File: src/rtl/fib_num_gen.sv
// rtl/fib_num_gen.sv - iterative Fibonacci term generator with done/error/overflow status
// Optional build macro: FIB_SATURATE_EN (saturate data_out to all ones on overflow)
module fib_num_gen #(
    parameter int DATA_WIDTH = 64,
    parameter int FIB_ORDER  = 16
) (
    input  logic                  clk,
    input  logic                  reset,
    input  logic                  load,
    input  logic                  clear,
    input  logic [FIB_ORDER-1:0]  order,
    input  logic [DATA_WIDTH-1:0] data_in,
    output logic                  done,
    output logic                  error,
    output logic                  overflow,
    output logic [DATA_WIDTH-1:0] data_out
);

    typedef enum logic [2:0] {
        IDLE = 3'd0,
        ARM  = 3'd1,
        CALC = 3'd2,
        DONE = 3'd3,
        ERR  = 3'd4
    } state_t;

    state_t                state;
    logic [DATA_WIDTH-1:0] a;
    logic [DATA_WIDTH-1:0] b;
    logic [FIB_ORDER-1:0]  cnt;
    logic [FIB_ORDER-1:0]  order_q;
    logic [DATA_WIDTH:0]   sum;
    logic [DATA_WIDTH-1:0] ovf_value;

    // One extra bit on the adder exposes the carry used for overflow detection
    assign sum = {1'b0, a} + {1'b0, b};

`ifdef FIB_SATURATE_EN
    assign ovf_value = {DATA_WIDTH{1'b1}};
`else
    assign ovf_value = sum[DATA_WIDTH-1:0];
`endif

    // Control FSM with registered status outputs; b always holds F(cnt)
    always_ff @(posedge clk) begin
        if (reset) begin
            state    <= IDLE;
            a        <= '0;
            b        <= '0;
            cnt      <= '0;
            order_q  <= '0;
            done     <= 1'b0;
            error    <= 1'b0;
            overflow <= 1'b0;
            data_out <= '0;
        end else begin
            case (state)
                IDLE: begin
                    // clear blocks a pending request until it drops
                    if (!clear && load) begin
                        state <= ARM;
                    end
                end
                ARM: begin
                    order_q <= order;
                    if (order == '0) begin
                        error    <= 1'b1;
                        data_out <= '0;
                        state    <= ERR;
                    end else begin
                        a     <= data_in;
                        b     <= data_in;
                        cnt   <= {{(FIB_ORDER-1){1'b0}}, 1'b1};
                        state <= CALC;
                    end
                end
                CALC: begin
                    if (clear) begin
                        state <= IDLE;
                    end else if (cnt == order_q) begin
                        data_out <= b;
                        done     <= 1'b1;
                        state    <= DONE;
                    end else if (sum[DATA_WIDTH]) begin
                        overflow <= 1'b1;
                        data_out <= ovf_value;
                        state    <= ERR;
                    end else begin
                        a   <= b;
                        b   <= sum[DATA_WIDTH-1:0];
                        cnt <= cnt + {{(FIB_ORDER-1){1'b0}}, 1'b1};
                    end
                end
                DONE: begin
                    if (!load) begin
                        done  <= 1'b0;
                        state <= IDLE;
                    end
                end
                ERR: begin
                    // load is ignored here; only clear leaves the error state
                    if (clear) begin
                        error    <= 1'b0;
                        overflow <= 1'b0;
                        data_out <= '0;
                        state    <= IDLE;
                    end
                end
                default: begin
                    state <= IDLE;
                end
            endcase
        end
    end

endmodule

File: config.mk
export PLATFORM = asap7
export DESIGN_NAME = fib_num_gen
export DESIGN_NICKNAME = d
export VERILOG_FILES = /design/src/rtl/fib_num_gen.sv
export SDC_FILE = /design/constraint.sdc
export NUM_CORES = 1
export LEC_CHECK = 0
export ABC_AREA = 1
export BUFFER_PORTS_ARGS = -buffer_cell BUFx3_ASAP7_75t_R
export CAP_MARGIN = 20
export CORE_MARGIN = 1
export CORE_UTILIZATION = 56
export CORNER = BC
export CTS_CLUSTER_DIAMETER = 20
export DETAILED_ROUTE_END_ITERATION = 8
export GPL_ROUTABILITY_DRIVEN = 0
export PLACE_DENSITY = 0.79
export RECOVER_POWER = 100
export REMOVE_ABC_BUFFERS = 1
export SKIP_LAST_GASP = 1
export SLEW_MARGIN = 15
export SYNTH_ARGS = -nofsm -noshare
export SYNTH_HDL_FRONTEND = slang
export SYNTH_SLANG_ARGS = --single-unit
File: constraint.sdc
# times in ps, capacitances in fF
create_clock -name clk -period 380 [get_ports clk]
set_input_delay 76 -clock clk [delete_from_list [all_inputs] [get_ports clk]]
set_output_delay 76 -clock clk [all_outputs]
set_load 3 [all_outputs]
File: asap7_excerpts/config.mk
# Some lines of asap7/config.mk
# The design's config.mk overrides what is set with ?=.
export DONT_USE_CELLS          = *x1p*_ASAP7* *xp*_ASAP7*
export DONT_USE_CELLS          += SDF* ICG*
export IO_PLACER_H             ?= M4
export IO_PLACER_V             ?= M5
export PLACE_DENSITY ?= 0.60
export MIN_ROUTING_LAYER       ?= M2
export MIN_CLK_ROUTING_LAYER   ?= M4
export MAX_ROUTING_LAYER       ?= M7
File: asap7_excerpts/tech.lef
# Some lines of asap7/lef/asap7_tech_1x_201209.lef
LAYER M1
  TYPE ROUTING ;
  DIRECTION VERTICAL ;
  PITCH 0.036 ;
  WIDTH 0.018 ;
END M1
LAYER M2
  TYPE ROUTING ;
  DIRECTION HORIZONTAL ;
  WIDTH 0.018 ;
  PITCH 0.045 0.036 ;
END M2
LAYER M3
  TYPE ROUTING ;
  DIRECTION VERTICAL ;
  PITCH 0.036 ;
  WIDTH 0.018 ;
END M3
LAYER M4
  TYPE ROUTING ;
  DIRECTION HORIZONTAL ;
  PITCH 0.048 ;
  WIDTH 0.024 ;
END M4
LAYER M5
  TYPE ROUTING ;
  DIRECTION VERTICAL ;
  PITCH 0.048 ;
  WIDTH 0.024 ;
END M5
LAYER M6
  TYPE ROUTING ;
  DIRECTION HORIZONTAL ;
  PITCH 0.064 ;
  WIDTH 0.032 ;
END M6
LAYER M7
  TYPE ROUTING ;
  DIRECTION VERTICAL ;
  PITCH 0.064 ;
  WIDTH 0.032 ;
  TYPE ROUTING ;
  DIRECTION VERTICAL ;
END M7
# Some lines of asap7/lef/asap7sc7p5t_28_R_1x_220121a.lef
SITE asap7sc7p5t
  CLASS CORE ;
  SIZE 0.054 BY 0.270 ;
END asap7sc7p5t
File: asap7_excerpts/setRC.tcl
# Some lines of asap7/setRC.tcl
# kohm/um and fF/um, for estimates until the routed wires are extracted.
set_layer_rc -layer M2 -resistance 4.62311E-02 -capacitance 1.84542E-01
set_layer_rc -layer M3 -resistance 3.63251E-02 -capacitance 1.53955E-01
set_layer_rc -layer M4 -resistance 2.03083E-02 -capacitance 1.89434E-01
set_layer_rc -layer M5 -resistance 1.93005E-02 -capacitance 1.71593E-01
set_layer_rc -layer M6 -resistance 1.18619E-02 -capacitance 1.76146E-01
set_layer_rc -layer M7 -resistance 1.25311E-02 -capacitance 1.47030E-01
set_wire_rc -signal -resistance 3.23151E-02 -capacitance 1.73323E-01
set_wire_rc -clock -resistance 5.13971E-02 -capacitance 1.44549E-01
File: asap7_excerpts/cells.lib
/* Parts of the Liberty data used for synthesis and timing (excerpt, values as in the source).
   Cells: for some kinds of gate, the type with the most total area after synthesis. Some cells of
   the worst setup path after synthesis are included. Some of that path's arcs have their delay
   table, with only the index points near the path's slews and loads. Of an arc's conditions, only
   those that set its delay on the path are kept. The other tables are samples, cut to their first
   index points. All files have the units and conditions of the first. Other cells, attributes and
   tables are omitted. */
/* asap7/lib/NLDM/asap7sc7p5t_AO_RVT_FF_nldm_211120.lib.gz */
library (asap7sc7p5t_AO_RVT_FF_nldm_211120) {
  delay_model : table_lookup;
  capacitive_load_unit (1,ff);
  leakage_power_unit : "1pW";
  time_unit : "1ps";
  voltage_unit : "1V";
  input_threshold_pct_fall : 50;
  input_threshold_pct_rise : 50;
  nom_temperature : 0;
  nom_voltage : 0.77;
  output_threshold_pct_fall : 50;
  output_threshold_pct_rise : 50;
  slew_lower_threshold_pct_fall : 10;
  slew_lower_threshold_pct_rise : 10;
  slew_upper_threshold_pct_fall : 90;
  slew_upper_threshold_pct_rise : 90;
  operating_conditions (PVT_0P77V_0C) {
    process : 1;
    temperature : 0;
    voltage : 0.77;
  }
  lu_table_template (delay_template_7x7_x1) {
    variable_1 : input_net_transition;
    variable_2 : total_output_net_capacitance;
  }
  power_lut_template (power_template_7x7_x1) {
    variable_1 : input_transition_time;
    variable_2 : total_output_net_capacitance;
  }
  cell (AOI21x1_ASAP7_75t_R) {
    area : 0.11664;
    leakage_power () {
      value : 80.7926;
    }
    pin (Y) {
      direction : output;
      function : "(!A1 * !B) + (!A2 * !B)";
      timing () {
        related_pin : "A1";
        timing_sense : negative_unate;
        timing_type : combinational;
        cell_fall (delay_template_7x7_x1) {
          index_1 ("10, 20, 40, 80");
          index_2 ("1.44, 2.88, 5.76");
          values ( \
            "9.24866, 12.1756, 17.986", \
            "11.6772, 15.1407, 21.0177", \
            "14.7353, 19.315, 26.7816", \
            "18.5546, 24.4104, 34.1951" \
          );
        }
      }
      internal_power () {
        related_pin : "B";
        when : "(!A1 * !A2)";
        rise_power (power_template_7x7_x1) {
          index_1 ("5, 10");
          index_2 ("0.36, 0.72");
          values ( \
            "0.3248, 0.329582", \
            "0.319334, 0.321987" \
          );
        }
      }
    }
    pin (A1) {
      direction : input;
      capacitance : 1.23979;
      rise_capacitance : 1.22328;
      fall_capacitance : 1.23979;
    }
    pin (A2) {
      direction : input;
      capacitance : 1.08977;
      rise_capacitance : 1.08884;
      fall_capacitance : 1.08977;
    }
    pin (B) {
      direction : input;
      capacitance : 1.24162;
      rise_capacitance : 1.24162;
      fall_capacitance : 1.23913;
    }
  }
}
/* asap7/lib/NLDM/asap7sc7p5t_INVBUF_RVT_FF_nldm_220122.lib.gz */
library (asap7sc7p5t_INVBUF_RVT_FF_nldm_211120) {
  lu_table_template (delay_template_7x7_x1) {
    variable_1 : input_net_transition;
    variable_2 : total_output_net_capacitance;
  }
  cell (BUFx2_ASAP7_75t_R) {
    area : 0.0729;
    pin (Y) {
      direction : output;
      function : "A";
      timing () {
        related_pin : "A";
        timing_sense : positive_unate;
        timing_type : combinational;
        cell_rise (delay_template_7x7_x1) {
          index_1 ("5, 10, 20, 40");
          index_2 ("2.88, 5.76, 11.52");
          values ( \
            "15.1458, 19.2469, 27.0069", \
            "16.6819, 20.7855, 28.5441", \
            "19.4002, 23.4934, 31.2509", \
            "23.184, 27.2907, 35.1222" \
          );
        }
      }
    }
    pin (A) {
      direction : input;
      capacitance : 0.577042;
      rise_capacitance : 0.577042;
      fall_capacitance : 0.576706;
    }
  }
  cell (INVx2_ASAP7_75t_R) {
    area : 0.05832;
    pin (Y) {
      direction : output;
      function : "!A";
      timing () {
        related_pin : "A";
        timing_sense : negative_unate;
        timing_type : combinational;
        cell_rise (delay_template_7x7_x1) {
          index_1 ("10, 20, 40");
          index_2 ("5.76, 11.52");
          values ( \
            "12.3304, 19.9639", \
            "15.8389, 23.4689", \
            "21.1601, 30.3434" \
          );
        }
      }
    }
    pin (A) {
      direction : input;
      capacitance : 1.32045;
      rise_capacitance : 1.31949;
      fall_capacitance : 1.32045;
    }
  }
}
/* asap7/lib/NLDM/asap7sc7p5t_OA_RVT_FF_nldm_211120.lib.gz */
library (asap7sc7p5t_OA_RVT_FF_nldm_211120) {
  lu_table_template (delay_template_7x7_x1) {
    variable_1 : input_net_transition;
    variable_2 : total_output_net_capacitance;
  }
  cell (OAI21x1_ASAP7_75t_R) {
    area : 0.11664;
    leakage_power () {
      value : 91.5746;
    }
    pin (Y) {
      direction : output;
      function : "(!A1 * !A2) + (!B)";
      timing () {
        related_pin : "A2";
        timing_sense : negative_unate;
        timing_type : combinational;
        cell_fall (delay_template_7x7_x1) {
          index_1 ("40, 80");
          index_2 ("0.72, 1.44, 2.88, 5.76");
          values ( \
            "10.1684, 12.3779, 16.1787, 22.8269", \
            "12.2802, 15.118, 19.957, 28.0669" \
          );
        }
      }
    }
    pin (A1) {
      direction : input;
      capacitance : 1.23921;
      rise_capacitance : 1.23921;
      fall_capacitance : 1.22492;
    }
    pin (A2) {
      direction : input;
      capacitance : 1.07892;
      rise_capacitance : 1.07761;
      fall_capacitance : 1.07892;
    }
    pin (B) {
      direction : input;
      capacitance : 1.37889;
      rise_capacitance : 1.37827;
      fall_capacitance : 1.37889;
    }
  }
}
/* asap7/lib/NLDM/asap7sc7p5t_SIMPLE_RVT_FF_nldm_211120.lib.gz */
library (asap7sc7p5t_SIMPLE_RVT_FF_nldm_250407) {
  lu_table_template (delay_template_7x7) {
    variable_1 : input_net_transition;
    variable_2 : total_output_net_capacitance;
  }
  cell (FAx1_ASAP7_75t_R) {
    area : 0.20412;
    pin (CON) {
      direction : output;
      function : "(!A * !B) + (!A * !CI) + (!B * !CI)";
      timing () {
        related_pin : "B";
        timing_sense : negative_unate;
        timing_type : combinational;
        when : "(A * !CI)";
        cell_fall (delay_template_7x7) {
          index_1 ("10, 20, 40, 80");
          index_2 ("0.72, 1.44");
          values ( \
            "13.5649, 16.6264", \
            "16.4631, 19.5495", \
            "20.6092, 24.6017", \
            "25.8589, 31.0732" \
          );
        }
      }
    }
    pin (SN) {
      direction : output;
      function : "(A * B * !CI) + (A * !B * CI) + (!A * B * CI) + (!A * !B * !CI)";
    }
    pin (A) {
      direction : input;
      capacitance : 2.04328;
      rise_capacitance : 2.04328;
      fall_capacitance : 2.0414;
    }
    pin (B) {
      direction : input;
      capacitance : 2.24198;
      rise_capacitance : 2.23871;
      fall_capacitance : 2.24198;
    }
    pin (CI) {
      direction : input;
      capacitance : 1.65129;
      rise_capacitance : 1.64904;
      fall_capacitance : 1.65129;
    }
  }
  cell (NAND2x1_ASAP7_75t_R) {
    area : 0.08748;
    cell_leakage_power : 73.0228;
    leakage_power () {
      value : 73.0228;
    }
    pin (Y) {
      direction : output;
      function : "(!A) + (!B)";
    }
    pin (A) {
      direction : input;
      capacitance : 1.07898;
      rise_capacitance : 1.07898;
      fall_capacitance : 1.04531;
    }
    pin (B) {
      direction : input;
      capacitance : 1.08055;
      rise_capacitance : 1.07894;
      fall_capacitance : 1.08055;
    }
  }
  cell (NOR2x1_ASAP7_75t_R) {
    area : 0.08748;
    cell_leakage_power : 45.8729;
    leakage_power () {
      value : 45.8729;
    }
    pin (Y) {
      direction : output;
      function : "(!A * !B)";
    }
    pin (A) {
      direction : input;
      capacitance : 1.08944;
      rise_capacitance : 1.05275;
      fall_capacitance : 1.08944;
    }
    pin (B) {
      direction : input;
      capacitance : 1.10419;
      rise_capacitance : 1.10419;
      fall_capacitance : 1.10223;
    }
  }
}
/* asap7/lib/NLDM/asap7sc7p5t_SEQ_RVT_FF_nldm_220123.lib */
library (asap7sc7p5t_SEQ_RVT_FF_nldm_220123) {
  lu_table_template (delay_template_7x7) {
    variable_1 : input_net_transition;
    variable_2 : total_output_net_capacitance;
  }
  power_lut_template (passive_power_template_7x1) {
    variable_1 : input_transition_time;
  }
  cell (DFFHQNx1_ASAP7_75t_R) {
    area : 0.2916;
    leakage_power () {
      value : 150.698;
    }
    pin (QN) {
      direction : output;
      function : "IQN";
      timing () {
        related_pin : "CLK";
        timing_sense : non_unate;
        timing_type : rising_edge;
        cell_fall (delay_template_7x7) {
          index_1 ("5, 10");
          index_2 ("0.72, 1.44");
          values ( \
            "32.221, 35.789", \
            "33.746, 37.3171" \
          );
        }
      }
    }
    pin (CLK) {
      direction : input;
      capacitance : 0.52201;
      rise_capacitance : 0.517449;
      fall_capacitance : 0.52201;
      internal_power () {
        when : "(!D * !QN)";
        fall_power (passive_power_template_7x1) {
          index_1 ("5, 10, 20");
          values ( \
            "0.729938, 0.724046, 0.718802" \
          );
        }
      }
    }
    pin (D) {
      direction : input;
      capacitance : 0.62135;
      rise_capacitance : 0.62135;
      fall_capacitance : 0.619256;
    }
    ff (IQN,IQNN) {
      clocked_on : "CLK";
      next_state : "!D";
    }
  }
}
* After elaboration in Yosys (flattened, before gate mapping)
Index checks and enable logic that the tools add are counted.
** Storage, ports and cells
- Register bits :: 230
- Bits of input ports :: 84
- Output and inout port bits :: 67
- Word-level logic and storage cells :: 82
** Operators by class
- Add/sub/neg operators :: 2
- Equality and inequality tests :: 17
- Muxes and demuxes :: 39
- Reduce and logical (&&, ||, !) cells :: 15
** Operators by type and width (count)
- two-way mux 64 bit :: 12
- case mux 64 bit (2 select lines) :: 2
- case mux 64 bit (3 select lines) :: 1
- adder 64 x 64 -> 65 bit :: 1
- two-way mux 16 bit :: 4
- case mux 16 bit (2 select lines) :: 1
- two-way mux 3 bit :: 7
- inequality test 2 bit, second input constant :: 10
- adder 16 x 1 -> 16 bit, second input constant :: 1
- == test 16 bit :: 1
- logical NOT 16 bit :: 1
- case mux 3 bit (5 select lines) :: 1
- AND reduction 5 bit :: 3
- two-way mux 1 bit :: 8
- AND reduction 4 bit :: 2
- nonzero test 2 bit :: 4
- == test 3 x 2 -> 1 bit, second input constant :: 2
- case mux 1 bit (2 select lines) :: 3
- inequality test 4 bit, second input constant :: 1
- == test 3 x 1 -> 1 bit, second input constant :: 1
- == test 3 bit, second input constant :: 1
- logical NOT 3 bit :: 1
- inequality test 3 bit, second input constant :: 1
- AND reduction 3 bit :: 1
- other kinds (3) :: 3

* Logic depth before layout (Yosys ltp)
- Depth after elaboration :: 5
- Mapped depth :: 16
- Depth with buffers taken out :: 15

* Least setup slack after synthesis
No wires, ideal clock.
- Path type :: flip-flop to flip-flop
- Start :: register b[1]
- End :: register a[10]
- Library setup time :: 15.1 ps
- Data arrival time :: 294.7 ps
- Path slack :: 70.3 ps
- Cell stages (with the launch flop) :: 16
- Path buffers :: 3
- Cell sequence :: DFFHQNx1 BUFx2 INVx1 FAx1 INVx1 NAND2x1 OAI21x1 AOI21x1 OAI21x1 AOI21x1 OAI21x1 OAI21x1 INVx2 BUFx6f BUFx2 OA21x2
** Between the ends
- Cells in the longest elaborated chain, start to end :: 3
** Ends and longest elaborated chain
- start, declared :: line 29 : logic [DATA_WIDTH-1:0] b;
- start signal, assigned :: line 72 : b <= data_in;
- start signal, assigned :: line 90 : b <= sum[DATA_WIDTH-1:0];
- adder 64 x 64 -> 65 bit :: line 36 : assign sum = {1'b0, a} + {1'b0, b};
- inequality test 2 bit (no line)
- AND reduction 5 bit (no line)
- end signal, assigned :: line 71 : a <= data_in;
- end, declared :: line 28 : logic [DATA_WIDTH-1:0] a;
Every way passes these cells.
A chain may end at the register's enable or synchronous reset.

* Worst setup path after layout
- Start :: register a[0]
- End :: register a[63]
** Between the ends
- Cells in the longest elaborated chain, start to end :: 3
** Ends and longest elaborated chain (line)
- adder 64 x 64 -> 65 bit :: 36
- inequality test 2 bit (no line)
- AND reduction 5 bit (no line)
Every way passes these cells.

* Use of the excerpt's cells after synthesis
** Instances and area
- DFFHQNx1 :: count 230, total area 67.068 µm²
- AOI21x1 :: count 392, total area 45.723 µm²
- OAI21x1 :: count 310, total area 36.158 µm²
- NAND2x1 :: count 399, total area 34.905 µm²
- NOR2x1 :: count 253, total area 22.132 µm²
- BUFx2 :: count 114, total area 8.311 µm²
- FAx1 :: count 1, total area 0.204 µm²
- INVx2 :: count 1, total area 0.058 µm²
- types not in the excerpt (26) :: count 1015, total area 91.708 µm²
- all cells :: count 2715, total area 306.267 µm²

* Slew, load and delay along the worst setup path after synthesis
No wires, ideal clock.
** Launch
- Path type :: flip-flop to flip-flop
- Clock arrival at the launching flip-flop :: 0.0 ps
** Arcs
- DFFHQNx1 :: pins CLK->QN, transitions rise->fall, slew at the input 0.0 ps, load capacitance 0.58 fF, cell delay 30.0 ps, output arrival 30.0 ps
- BUFx2 :: pins A->Y, transitions fall->fall, slew at the input 12.0 ps, load capacitance 6.34 fF, cell delay 22.4 ps, output arrival 52.3 ps
- INVx1 :: pins A->Y, transitions fall->rise, slew at the input 18.7 ps, load capacitance 2.81 fF, cell delay 15.4 ps, output arrival 67.8 ps
- FAx1 :: pins B->CON, transitions rise->fall, slew at the input 20.7 ps, load capacitance 0.68 fF, cell delay 16.4 ps, output arrival 84.2 ps
- INVx1 :: pins A->Y, transitions fall->rise, slew at the input 21.1 ps, load capacitance 3.49 fF, cell delay 18.0 ps, output arrival 102.2 ps
- NAND2x1 :: pins A->Y, transitions rise->fall, slew at the input 24.9 ps, load capacitance 2.18 fF, cell delay 11.8 ps, output arrival 114.1 ps
- OAI21x1 :: pins A2->Y, transitions fall->rise, slew at the input 17.0 ps, load capacitance 3.84 fF, cell delay 18.5 ps, output arrival 132.6 ps
- AOI21x1 :: pins A1->Y, transitions rise->fall, slew at the input 28.9 ps, load capacitance 2.22 fF, cell delay 15.2 ps, output arrival 147.8 ps
- OAI21x1 :: pins A1->Y, transitions fall->rise, slew at the input 19.2 ps, load capacitance 3.09 fF, cell delay 18.2 ps, output arrival 166.0 ps
- AOI21x1 :: pins A2->Y, transitions rise->fall, slew at the input 25.4 ps, load capacitance 2.07 fF, cell delay 12.2 ps, output arrival 178.2 ps
- OAI21x1 :: pins A2->Y, transitions fall->rise, slew at the input 16.3 ps, load capacitance 6.26 fF, cell delay 24.6 ps, output arrival 202.8 ps
- OAI21x1 :: pins A2->Y, transitions rise->fall, slew at the input 41.9 ps, load capacitance 2.59 fF, cell delay 15.6 ps, output arrival 218.3 ps
- INVx2 :: pins A->Y, transitions fall->rise, slew at the input 20.9 ps, load capacitance 6.30 fF, cell delay 16.8 ps, output arrival 235.1 ps
- BUFx6f :: pins A->Y, transitions rise->rise, slew at the input 22.7 ps, load capacitance 8.47 fF, cell delay 18.8 ps, output arrival 254.0 ps
- BUFx2 :: pins A->Y, transitions rise->rise, slew at the input 12.2 ps, load capacitance 6.10 fF, cell delay 21.8 ps, output arrival 275.8 ps
- OA21x2 :: pins A1->Y, transitions rise->rise, slew at the input 21.0 ps, load capacitance 0.62 fF, cell delay 18.9 ps, output arrival 294.7 ps
** At the end point
- Data arrival time :: 294.7 ps
- Data required time :: 364.9 ps
- Path slack :: 70.3 ps

==> out/metrics.yaml <==
global_routing:
  grt_max_degree: 90
  grt_pass1_vias: 20700
  grt_pass1_wl_um: 10500
  grt_use_total: 0.124
  use_m3: 0.260
  grtUsagem2: 0.295
  use_m4: 0.0243
  busiest_layer: "M2"
  gr-total-overflow: 0
synth:
  netlist_instances: 2715
  ys_types: 34
  synth_area_leaders: "DFFHQNx1 22%, AOI21x1 15%, OAI21x1 12%"
  yosysTopAreaCell: "DFFHQNx1"
  synth.yosys.warnings: 1
  ys_seq_elements: 230
  synth_flop_cell: "DFFHQNx1"
  syn_area_per_cell_um2: 0.113
  seq_area_frac_synth: 0.219
  syn_area_um2: 306
  synth-async-reset-ratio: 0
  synth_top_area_frac: 0.219
min_path:
  holdPathStages: 2
  whs_endpoint: "order_q[15]"
  min_path_type: "in2reg"
  worstHoldStart: "order[15]"
detailed_routing:
  drc: 0
  first_iter_violations: 374
  firstDrtPassIters: 4
  postRouteAntennaNets: 0
  wl_um: 6720
  wl_per_cell_um: 2.29
  viasPerCell: 7.61
  num_vias: 22300
outcome:
  status: "completed"
cts:
  ctsHoldBuffers: 0
  cts_sinks: 230
  root_buffer: "BUFx8"
  clk_pin_slew_ps: 15
  clockBufferDepth: 3
  cts_resized: 0
  htree_levels: 1
  cts_post_setup_buffers_inserted: 0
  insertion_delay_ps: 68
  cts_tree: "built"
  cts_buffers: 14
worst_setup_path:
  r2r_cells: 14
  cp_data_required_time_ps: 433
  reg2reg_to: "a[63]"
  worstPathCellList: "NOR2x1, FAx1, INVx1, NAND2x1, OAI21x1, AOI21x1, OAI21x1, AOI21x1, OAI21x1, OAI21x1, BUFx6f, BUFx3, AO21x1, AOI21x1"
  crit_arrival_ps: 420
  critPathSlowestCell: "DFFHQNx1"
  crit_path_start_kind: "flip-flop"
  cp_slowest_stage_delay_ps: 51
  worstReg2RegStart: "a[0]"
  path_max_fanout: 49
  path_buf_inv: 3
  reg2reg_slack_ps: 14
  timing.critical_path.max_delay_family: "compound AO/OA/AOI/OAI gates"
  crit_top_cell: "OAI21x1"
  worst-setup-path-type: "reg2reg"
  endpoint_kind: "flip-flop"
power_and_ir_drop:
  p_leak_nw: 206
  powerDensity_nw_per_um2: 22700
  vdd_ir_drop_max_mv: 10.9
timing:
  slew_headroom: 0.347
  drv_slew: 0
  fin_skew_ps: 8.12
  setup_viol: 0
  rsz0062_at_grt: "false"
  min_period_ps: 366
  fin_crit_sh: 0.964
  max_freq_ghz: 2.73
  fin_tns_setup_ps: 0
  holdWs_ps: 24.9
  worst_slew_pin_slew_ps: 209
  setup_ws_ps: 13.7
  hold_viol_final: 0
floorplan:
  start_util: 0.565
  die_area_um2: 644
  die_x_um: 25.4
  coreArea_um2: 542
  io_pins: 151
  rows: 86
  die_h_um: 25.4
layout:
  final_cell_area_um2: 320
  final_cell_mix: "399 x NAND2x1, 392 x AOI21x1, 324 x INVx1"
  fin_util: 0.591
  antenna_cells: 0
  drive_above_1_share: 0.238
  synthToLayoutAreaGrowth_pct: 4.58
  final_common_cell: "NAND2x1"
  nets: 2838
placed_design:
  dpl_cell_area_um2: 316
  detailed_place_hpwl_um: 5380
  port_buffers: 150
  preCtsSetupSlack_ps: 23.8
job:
  maxCapViolCount: 0
[cell type report]
class / instances / area (um2)
sequential: 230 / 67.1
timing repair buffer: 194 / 16.6
clock buffer: 21 / 5.54
fill: 2934 / 221
tap: 172 / 5.02
clock inverter: 3 / 0.306
multi-input combinational: 1984 / 211
inverter: 329 / 14.5
[cell families (layout without fill, tap and decap cells)]
logic type	after synthesis	in the layout	share of synthesized area
adder cells (fa/ha/maj)	4	4	0.00195
XOR/XNOR	147	147	0.0771
flip-flops	230	230	0.219
AND/OR/NAND/NOR	881	881	0.263
AO/OA/AOI/OAI	952	952	0.347
buffers and inverters	501	547	0.0915
[per-stage QoR]
step	total power, W	instances
after floorplan	0.00552	2543
after global placement	0.00647	2909
after detailed placement	0.00652	2909
after CTS	0.00727	2933
after global routing	0.00749	2933
final	0.00726	2933
[cells in the mapped netlist (3+ instances only)]
| cell type | count |
|---|---|
| OA211x2 | 16 |
| BUFx2 | 114 |
| NAND3x1 | 23 |
| AND3x1 | 19 |
| OAI21x1 | 310 |
| BUFx3 | 52 |
| OAI22x1 | 3 |
| INVx1 | 327 |
| NAND2x2 | 14 |
| AOI211x1 | 4 |
| NOR2x2 | 4 |
| XNOR2x2 | 49 |
| MAJx2 | 3 |
| NAND2x1 | 399 |
| BUFx4f | 5 |
| AOI21x1 | 392 |
| OR4x1 | 10 |
| XOR2x2 | 96 |
| AND4x1 | 5 |
| OA21x2 | 104 |
| NOR3x1 | 8 |
| DFFHQNx1 | 230 |
| AND2x2 | 143 |
| NOR2x1 | 253 |
| AO21x1 | 121 |
[sequential cells by signal, indices dropped and copies added (netlist names)]
name / cells
cnt: 16
data_out: 64
done: 1
a: 64
state: 3
overflow: 1
order_q: 16
b: 64
error: 1
[where the power goes]
group          internal, W  switching [W]  leakage, nW  total, W
combinational      0.00193        0.00267          163   0.00460
clock             0.000413       0.000345         5.70  0.000758
sequential         0.00143       0.000468         37.6   0.00190
total              0.00378        0.00348          206   0.00726
[layer usage]
metal  vias up  wire (um)
M7           -          0
M5           2        162
M2       12200       2530
M6           0          3
M4         145        676
M3        1227       3340
M1        8783          -
[worst max path at each step]
stage                     startpoint  cells past startpoint     to
after floorplan              cnt[14]                     11  b[31]
after global placement          a[0]                     14  a[63]
after detailed placement        a[0]                     14  a[63]
after CTS                       a[0]                     14  a[15]
after global routing            a[0]                     14  a[57]
final                           a[0]                     14  a[63]
(Power assumes the default switching activity.)
